## src/rtl/monitor_ser_pkg.sv

```systemverilog
// Shared types and constants for the monitor output serializer.
// Fixes the stream count and widths; the record layout derives from them.
package monitor_ser_pkg;

    localparam int NUM_OUT    = 4;
    localparam int DATA_W     = 64;
    localparam int TS_W       = 32;
    localparam int IDX_W      = $clog2(NUM_OUT);
    localparam int DROP_CNT_W = 16;

    localparam logic KIND_HEADER = 1'b0;
    localparam logic KIND_DATA   = 1'b1;

    // Header beat layout: ts in the low bits, active mask directly above it.
    localparam int HDR_TS_LSB   = 0;
    localparam int HDR_MASK_LSB = TS_W;

    typedef struct packed {
        logic [TS_W-1:0]           ts;
        logic [NUM_OUT-1:0]        mask;
        logic [NUM_OUT*DATA_W-1:0] data;
    } record_t;

    typedef enum logic [1:0] {
        ST_IDLE,
        ST_HEADER,
        ST_DATA
    } ser_state_e;

endpackage

```

## src/rtl/ser_record_fifo.sv

```systemverilog
// Single-clock record FIFO with synchronous reset to empty.
// Exposes the head and the entry behind it so the drain can chain records.
module ser_record_fifo
    import monitor_ser_pkg::*;
#(
    parameter int DEPTH = 8
) (
    input  logic    clk,
    input  logic    rst,
    input  logic    push,
    input  logic    pop,
    input  record_t wr_rec,
    output record_t head,
    output record_t next_head,
    output logic    full,
    output logic    empty,
    output logic    multi
);

    localparam int PTR_W = $clog2(DEPTH);

    record_t            mem [DEPTH];
    logic [PTR_W-1:0]   wr_ptr;
    logic [PTR_W-1:0]   rd_ptr;
    logic [PTR_W:0]     count;
    logic               do_push;
    logic               do_pop;

    assign empty     = (count == '0);
    assign full      = (count == (PTR_W+1)'(DEPTH));
    assign multi     = (count > (PTR_W+1)'(1));
    assign do_pop    = pop && !empty;
    assign do_push   = push && (!full || do_pop);
    assign head      = mem[rd_ptr];
    assign next_head = mem[rd_ptr + PTR_W'(1)];

    always_ff @(posedge clk) begin
        if (rst) begin
            wr_ptr <= '0;
            rd_ptr <= '0;
            count  <= '0;
        end else begin
            if (do_push) wr_ptr <= wr_ptr + PTR_W'(1);
            if (do_pop)  rd_ptr <= rd_ptr + PTR_W'(1);
            case ({do_push, do_pop})
                2'b10:   count <= count + (PTR_W+1)'(1);
                2'b01:   count <= count - (PTR_W+1)'(1);
                default: count <= count;
            endcase
        end
    end

    // NOTE: storage is deliberately not reset; pointers and count alone decide
    // which entries are valid, so clearing the array would only cost logic.
    always_ff @(posedge clk) begin
        if (do_push) mem[wr_ptr] <= wr_rec;
    end

endmodule

```

## src/rtl/monitor_output_serializer.sv

```systemverilog
// Captures monitor verdict records and drains them as header + data beats.
// Define SER_TIMESTAMP_EN to include the timestamp counter; otherwise ts reads 0.
module monitor_output_serializer
    import monitor_ser_pkg::*;
#(
    parameter int DEPTH = 8
) (
    input  logic                      clk,
    input  logic                      rst,
    input  logic                      en,
    input  logic [NUM_OUT*DATA_W-1:0] out_data,
    input  logic [NUM_OUT-1:0]        out_aktv,
    output logic                      m_valid,
    input  logic                      m_ready,
    output logic                      m_kind,
    output logic [IDX_W-1:0]          m_idx,
    output logic [DATA_W-1:0]         m_data,
    output logic                      m_last,
    output logic [DROP_CNT_W-1:0]     drop_cnt,
    output logic                      overflow
);

    logic [TS_W-1:0] ts;

`ifdef SER_TIMESTAMP_EN
    always_ff @(posedge clk) begin
        if (rst)     ts <= '0;
        else if (en) ts <= ts + TS_W'(1);
    end
`else
    assign ts = '0;
`endif

    logic       capture, drop, pop;
    logic       full, empty, multi;
    record_t    cap_rec, head, next_head, work;

    assign capture = en && (|out_aktv);
    assign cap_rec = '{ts: ts, mask: out_aktv, data: out_data};
    // A full FIFO only takes a capture if the drain frees a slot on the same edge.
    assign drop    = capture && full && !pop;

    ser_record_fifo #(.DEPTH(DEPTH)) u_fifo (
        .clk       (clk),
        .rst       (rst),
        .push      (capture),
        .pop       (pop),
        .wr_rec    (cap_rec),
        .head      (head),
        .next_head (next_head),
        .full      (full),
        .empty     (empty),
        .multi     (multi)
    );

    // NOTE: sequential state uses non-blocking assignments so every register
    // samples pre-edge values regardless of block ordering.
    always_ff @(posedge clk) begin
        if (rst) begin
            drop_cnt <= '0;
            overflow <= 1'b0;
        end else if (drop) begin
            overflow <= 1'b1;
            if (drop_cnt != '1) drop_cnt <= drop_cnt + DROP_CNT_W'(1);
        end
    end

    function automatic logic [IDX_W-1:0] lowest_set(input logic [NUM_OUT-1:0] m);
        lowest_set = '0;
        for (int i = NUM_OUT - 1; i >= 0; i--) begin
            if (m[i]) lowest_set = IDX_W'(i);
        end
    endfunction

    ser_state_e         state, state_n;
    logic [IDX_W-1:0]   cur_idx, idx_n;
    logic               load_head, load_next;
    logic [NUM_OUT-1:0] remaining;
    logic [DATA_W-1:0]  header_word;

    assign remaining = work.mask & (({NUM_OUT{1'b1}} << cur_idx) << 1);

    always_ff @(posedge clk) begin
        if (rst) begin
            state   <= ST_IDLE;
            cur_idx <= '0;
        end else begin
            state   <= state_n;
            cur_idx <= idx_n;
        end
    end

    // Working copy is only observed outside IDLE, so it needs no reset.
    always_ff @(posedge clk) begin
        if (load_head)      work <= head;
        else if (load_next) work <= next_head;
    end

    always_comb begin
        header_word = '0;
        header_word[HDR_TS_LSB +: TS_W]      = work.ts;
        header_word[HDR_MASK_LSB +: NUM_OUT] = work.mask;
    end

    // NOTE: every output of this block gets a default first, so no path
    // through the case statement can infer a latch.
    always_comb begin
        state_n   = state;
        idx_n     = cur_idx;
        load_head = 1'b0;
        load_next = 1'b0;
        pop       = 1'b0;
        m_valid   = 1'b0;
        m_kind    = KIND_HEADER;
        m_idx     = '0;
        m_data    = '0;
        m_last    = 1'b0;
        case (state)
            ST_IDLE: begin
                if (!empty) begin
                    state_n   = ST_HEADER;
                    load_head = 1'b1;
                end
            end
            ST_HEADER: begin
                m_valid = 1'b1;
                m_data  = header_word;
                if (m_ready) begin
                    state_n = ST_DATA;
                    idx_n   = lowest_set(work.mask);
                end
            end
            ST_DATA: begin
                m_valid = 1'b1;
                m_kind  = KIND_DATA;
                m_idx   = cur_idx;
                m_data  = work.data[cur_idx*DATA_W +: DATA_W];
                m_last  = (remaining == '0);
                if (m_ready) begin
                    if (!m_last) begin
                        idx_n = lowest_set(remaining);
                    end else begin
                        pop = 1'b1;
                        if (multi) begin
                            state_n   = ST_HEADER;
                            load_next = 1'b1;
                        end else begin
                            state_n = ST_IDLE;
                        end
                    end
                end
            end
            default: state_n = ST_IDLE;
        endcase
    end

endmodule

```

## config.mk

```make
export PLATFORM = asap7
export DESIGN_NAME = monitor_output_serializer
export DESIGN_NICKNAME = d
export VERILOG_FILES = /design/src/rtl/monitor_ser_pkg.sv /design/src/rtl/ser_record_fifo.sv /design/src/rtl/monitor_output_serializer.sv
export SDC_FILE = /design/constraint.sdc
export NUM_CORES = 2
export LEC_CHECK = 0
export BUFFER_PORTS_ARGS = -buffer_cell BUFx2_ASAP7_75t_R
export CORE_AREA = 2 2 84.9 68.6
export CORNER = BC
export DETAILED_ROUTE_END_ITERATION = 7
export DIE_AREA = 0 0 86.9 70.6
export HOLD_SLACK_MARGIN = 12.0
export REMOVE_ABC_BUFFERS = 1
export SLEW_MARGIN = 20
export SYNTH_ARGS = -nofsm -noshare
export SYNTH_HDL_FRONTEND = slang
export SYNTH_HIERARCHICAL = 1
export SYNTH_MINIMUM_KEEP_SIZE = 0
export SYNTH_SLANG_ARGS = --single-unit
export TNS_END_PERCENT = 20
```

## constraint.sdc

```tcl
# times in ps, capacitances in fF
create_clock -name clk -period 335 [get_ports clk]
set_input_delay 33.5 -clock clk [delete_from_list [all_inputs] [get_ports clk]]
set_output_delay 33.5 -clock clk [all_outputs]
set_load 1 [all_outputs]
```

### Word-level counts from Yosys, hierarchy flattened

Memory sizes are Yosys's and may differ from the RTL's. A register that Yosys moved wholly into a read port is not among the register bits.
Cells that the tools add are included.

* div/mod/pow operators: 0
* shifts and indexed selects: 2
* eq/ne operators: 11
* order comparisons: 1
* bitwise operators: 1
* add/sub/neg operators: 5
* multiplexer cells: 39
* reduce and logical (&&, ||, !) cells: 20
* $mul: 0

Operators with widths (count)
* 292-bit two-way mux: 2
* 256-bit by 9-bit variable part select with 64-bit output: 1
* 64-bit one-hot mux with 2 select lines: 1
* 2-bit two-way mux: 16
* 16-bit by 1-bit adder with 16-bit output, second input constant: 1
* 16-bit inequality test, second input constant: 1
* 1-bit two-way mux: 15
* 2-bit inequality test, second input constant: 5
* 4-bit logical NOT: 2
* 4-bit one-hot mux with 2 select lines: 1
* 4-bit AND reduction: 2
* 3-bit by 1-bit adder with 3-bit output, second input constant: 2
* 3-bit two-way mux: 2
* 2-bit one-hot mux with 3 select lines: 1
* 2-bit nonzero test: 3
* 1-bit logical AND: 5
* 4-bit by 1-bit adder with 4-bit output, second input constant: 1
* 4-bit bitwise AND: 1
* 2-bit by 1-bit == test with 1-bit output, second input constant: 2
* 2-bit == test, second input constant: 2
* 4-bit == test, second input constant: 1
* 4-bit by 1-bit greater-than comparator with 1-bit output, second input constant: 1
* 2-bit one-hot mux with 2 select lines: 1
* 4-bit OR reduction: 1
* 7 further kinds: 9

* word-level logic and storage cells: 90
* bits in writable memories: 2080
* input bits: 264
* ROM bits: 0
* bits in latches: 0
* memories: 1
* register bits: 323
* output and inout port bits: 86

Memory list
* u_fifo.mem: words 8, width 260, rd ports 2, clocked after Yosys merged registers in 1, wr ports 1, line ser_record_fifo.sv:22 `record_t mem [DEPTH];`

### Depth between registers and ports, before layout

* depth after elaboration: 11
* depth in mapped cells: 12
* mapped depth without buffers: 8

### Cells and area by module

The synthesis kept the hierarchy.

Modules (own cells, without submodules)
* ser_record_fifo: times used 1, area each 1931.748 um^2, seq. area each 684.968 um^2, cells an instance 16120
* monitor_output_serializer: times used 1, area each 259.903 um^2, seq. area each 91.271 um^2, cells an instance 2274

### Worst setup path after synthesis

OpenSTA, ideal clock, no wires.

* path type: flip-flop to flip-flop
* start: register work (netlist bit header_word[35])
* end: memory u_fifo/mem[3][193] (netlist bit)
* clock period less this slack: 275.4 ps
* arrival: 260.4 ps
* path slack: 59.6 ps
* buffers on the path: 4
* library setup time: 15.0 ps
* stages on the path, launching flop included: 13
* required time: 320.0 ps
* cells stage by stage: DFFHQNx1 -> INVx1 -> AO21x1 -> AO211x2 -> INVx3 -> BUFx3 -> INVx2 -> AO31x2 -> BUFx6f -> BUFx3 -> BUFx2 -> OR3x1 -> OA21x2

* word-level cells in the longest chain between the ends: 10

RTL lines
* from (decl): line monitor_output_serializer.sv:36 `record_t cap_rec, head, next_head, work;`
* from (signal assigned): line monitor_output_serializer.sv:96 `else if (load_next) work <= next_head;`
* 4-bit bitwise AND: line monitor_output_serializer.sv:81 `assign remaining = work.mask & (({NUM_OUT{1'b1}} << cur_idx) << 1);`
* 4-bit logical NOT: line monitor_output_serializer.sv:138 `m_last = (remaining == '0);`
* 1-bit two-way mux: line monitor_output_serializer.sv:140 `if (!m_last) begin`
* 1-bit two-way mux: line monitor_output_serializer.sv:139 `if (m_ready) begin`
* 1-bit two-way mux: line monitor_output_serializer.sv:118 `case (state)`
* named net pop: line monitor_output_serializer.sv:34 `logic capture, drop, pop;`
* 1-bit logical AND: line ser_record_fifo.sv:32 `assign do_pop = pop && !empty;`
* 1-bit logical OR: line ser_record_fifo.sv:33 `assign do_push = push && (!full || do_pop);`
* 1-bit logical AND: line ser_record_fifo.sv:33
* 1-bit two-way mux: line ser_record_fifo.sv:56 `if (do_push) mem[wr_ptr] <= wr_rec;`
* 1-bit two-way mux (implied by the code): line ser_record_fifo.sv:56
* to (decl): line ser_record_fifo.sv:22

The timed path passes the listed nets, and every way through them passes these cells.

### Worst setup path after layout

* start: register cur_idx[0]
* end: output port m_data[44]

* word-level cells in the longest chain between the ends: 2

RTL lines
* from (decl): line monitor_output_serializer.sv:76 `logic [IDX_W-1:0] cur_idx, idx_n;`
* from (signal assigned): line monitor_output_serializer.sv:89 `cur_idx <= idx_n;`
* 256-bit by 9-bit variable part select with 64-bit output: line monitor_output_serializer.sv:137 `m_data = work.data[cur_idx*DATA_W +: DATA_W];`
* 64-bit one-hot mux with 2 select lines: line monitor_output_serializer.sv:118
* to (decl): line monitor_output_serializer.sv:17 `output logic [DATA_W-1:0] m_data,`

No other way between the ends.

==> results.json <==
{
  "netlist_instances": 18394,
  "power_mw": 51.1,
  "clk_latency_ps": 110,
  "hold_violations": 0,
  "port_buffers": 349,
  "synthTopCellsByCount": "DFFHQNx1 (2,662), AO21x1 (2,489), OA21x2 (1,784)",
  "stdcell_count": 21617,
  "powerDensity_nw_per_um2": 20400,
  "synth.distinct_cells": 43,
  "finalWorstSetupSlack_ps": -78.9,
  "relSlewSlack_pct": 35.3,
  "dr.pass1.iters": 6,
  "synth-seq-area-share_pct": 35.4,
  "synth-main-ff-cell": "DFFHQNx1",
  "cp-start-kind": "flop",
  "core_area_sq_um": 5500,
  "grt_overflow": 0,
  "grt_pass1_wl_um": 107000,
  "clock.fmax_mhz": 2420,
  "io_pins": 350,
  "path_max_fanout": 44,
  "yosysTopAreaCell": "DFFHQNx1",
  "stdcell_area_sq_um": 2500,
  "period_share_pct": 124,
  "drtIter0Drc": 4478,
  "synthTopCellsByArea": "DFFHQNx1 (35%), AO21x1 (9.9%), OA21x2 (8.3%), OA211x2 (7.1%), OR3x1 (6.1%)",
  "start_util_pct": 39.8,
  "totalWireLength_um": 78000,
  "dp.cells": 19012,
  "status": "complete, but fails checks",
  "viasPerCell": 8.84,
  "cts.sinks": 2662,
  "peakVddDrop_uv": 7720,
  "finalNetCount": 20905,
  "die_area_sq_um": 6140,
  "cts_buffer_depth": 4,
  "worstPathRequired_ps": 302,
  "dpl-instance-area_sq_um": 2230,
  "synth.most_common_cell": "DFFHQNx1",
  "layout_min_cycle_time_ps": 414,
  "grt_usage_pct": 14.3,
  "syn-cell-area_sq_um": 2190,
  "p_leak_nw": 1630,
  "antenna_cells": 0,
  "fp.dieW_um": 86.9,
  "pre_cts_slack_ps": -5.06,
  "critPathArrivalTime_ps": 380,
  "post_drt_wl_per_cell_um": 3.61,
  "rows": 246,
  "grt_max_degree": 88,
  "place.gp.congestion": 0.589,
  "multiInputGateArea_sq_um": 1210,
  "dpl.hpwl_um": 47900,
  "async_flop_share_pct": 0,
  "worst_hold_path_type": "input port to flop",
  "violations": "setup timing",
  "crit_type": "flop to primary output",
  "synth.avg_cell_area_sq_um": 0.119,
  "cap_violations": 0,
  "finalSetupViolCount": 1365,
  "route.detailed.drc": 0,
  "synth-seq-cells": 2662,
  "regArea_sq_um": 776,
  "syn2layout_area_growth_pct": 14.0,
  "die_h_um": 70.6,
  "slew_violations": 0,
  "htreeDepth": 4,
  "finClkSkew_ps": 11.8,
  "end_kind": "primary output",
  "ys_warn_count": 33,
  "rsz0062_at_grt": "yes",
  "synth_top_area_share_pct": 35.4,
  "cts_tree": "built",
  "cts.root.buffer_cell": "BUFx16f",
  "fillerInstances": 28391,
  "clkTransAtPathRegs_ps": 16,
  "fin_util_pct": 45.4,
  "drive_gt1_share_pct": 41.7,
  "worst_pin_slew_ps": 207,
  "vias": 191011,
  "cts_buffers": 148,
  "ant_nets": 0,
  "grt_pass1_vias": 160254
}
## layout make-up
type                    instances  share of cell area, %
clock inverters                42                  0.260
clock buffers                 220                   3.06
repair buffers               3685                   13.0
multi-input cells           12237                   48.2
flip-flops and latches       2662                   31.1
inverters                    1651                   2.91
well taps                     864                   1.01
tie cells                     256                  0.448
## metrics by stage
step                setup TNS (ps)  hold slack [ps]
floorplan                 -8438200             28.2
global placement             -4.51             38.3
finish                      -16870             40.0
global route                -30703             27.6
detailed placement           -5.06             38.0
CTS                          -9978             12.1
## power by group
part | internal [mW] | switching (mW)
Clock | 6.88 | 4.80
Combinational | 10.3 | 7.71
Sequential | 18.1 | 3.23
## worst max-delay path, cell delays in order (launching register included)
cell and delay (ps):
DFFHQNx3 53, BUFx16f 20, BUFx6f 17, BUFx12f 18
NAND2x2 35, OA211x2 30, OA21x2 20, BUFx2 14
## per-layer routing
layer	routed length [um]	track usage (%)
M7	0	0
M2	29600	35.1
M5	1450	1.69
M4	10700	4.28
M3	36200	28.5
M6	5	0
## cells in the final DEF (no fill, tap or decap), types with 8 or more instances in the layout
master / instances
DFFHQNx1: 2654
INVx3: 27
OR4x1: 256
BUFx4f: 21
AO21x2: 28
AOI221x1: 50
BUFx2: 2599
BUFx12f: 47
NOR2x1: 252
BUFx12: 23
TIELOx1: 256
INVx1: 1639
NAND2x1: 1269
OR2x2: 296
BUFx16f: 25
OA211x2: 1332
BUFx24: 148
OAI21x1: 288
AND3x1: 559
BUFx3: 560
AO21x1: 2461
OA21x2: 1784
OR3x1: 1516
AND2x4: 8
NAND2x2: 15
AOI21x1: 881
BUFx6f: 465
AO222x2: 243
AND2x2: 947
## final timing paths
kind	startpoint	to	slack [ps]	cells after the start
worst max-delay path	cur_idx[0]	m_data[44]	-79	7
worst min-delay path	out_data[44]	u_fifo/mem[2][44]	40	9
worst max register to register	cur_idx[0]	u_fifo/mem[5][209]	-33	13
worst min register to register	drop_cnt[7]	drop_cnt[7]	45	1
## kinds of logic (layout without fill, tap and decap cells)
logic type	count (synthesis)	count (layout)	synth area share (%)
AO/OA/AOI/OAI	7080	7080	34.1
XOR/XNOR	7	7	0.0512
buffers and inverters	3494	5598	9.71
flip-flops	2662	2662	35.4
other	1	256	0.00200
AND/OR/NAND/NOR	5150	5150	20.8
## sequential cells by signal (all words and copies together), names as in the netlist, named ones only
| signal | count |
|---|---|
| u_fifo/mem | 2336 |
| header_word | 36 |
| drop_cnt | 16 |
| u_fifo/rd_ptr | 3 |
| work | 256 |
| state | 2 |
| overflow | 1 |
| u_fifo/count | 4 |
| u_fifo/wr_ptr | 3 |
| cur_idx | 2 |
## what timing repair did
| item | in CTS | in global routing |
|---|---|---|
| pin swaps | 14 | 102 |
| resized for setup | 93 | 203 |
| setup endpoints to repair | 69 | 1877 |
| gates cloned | 6 | 33 |
| hold buffers | 2259 | 0 |
| endpoints found under the hold margin | 2116 | 0 |
| setup buffers | 18 | 28 |
No activity file was read; power rests on OpenSTA's default activity.
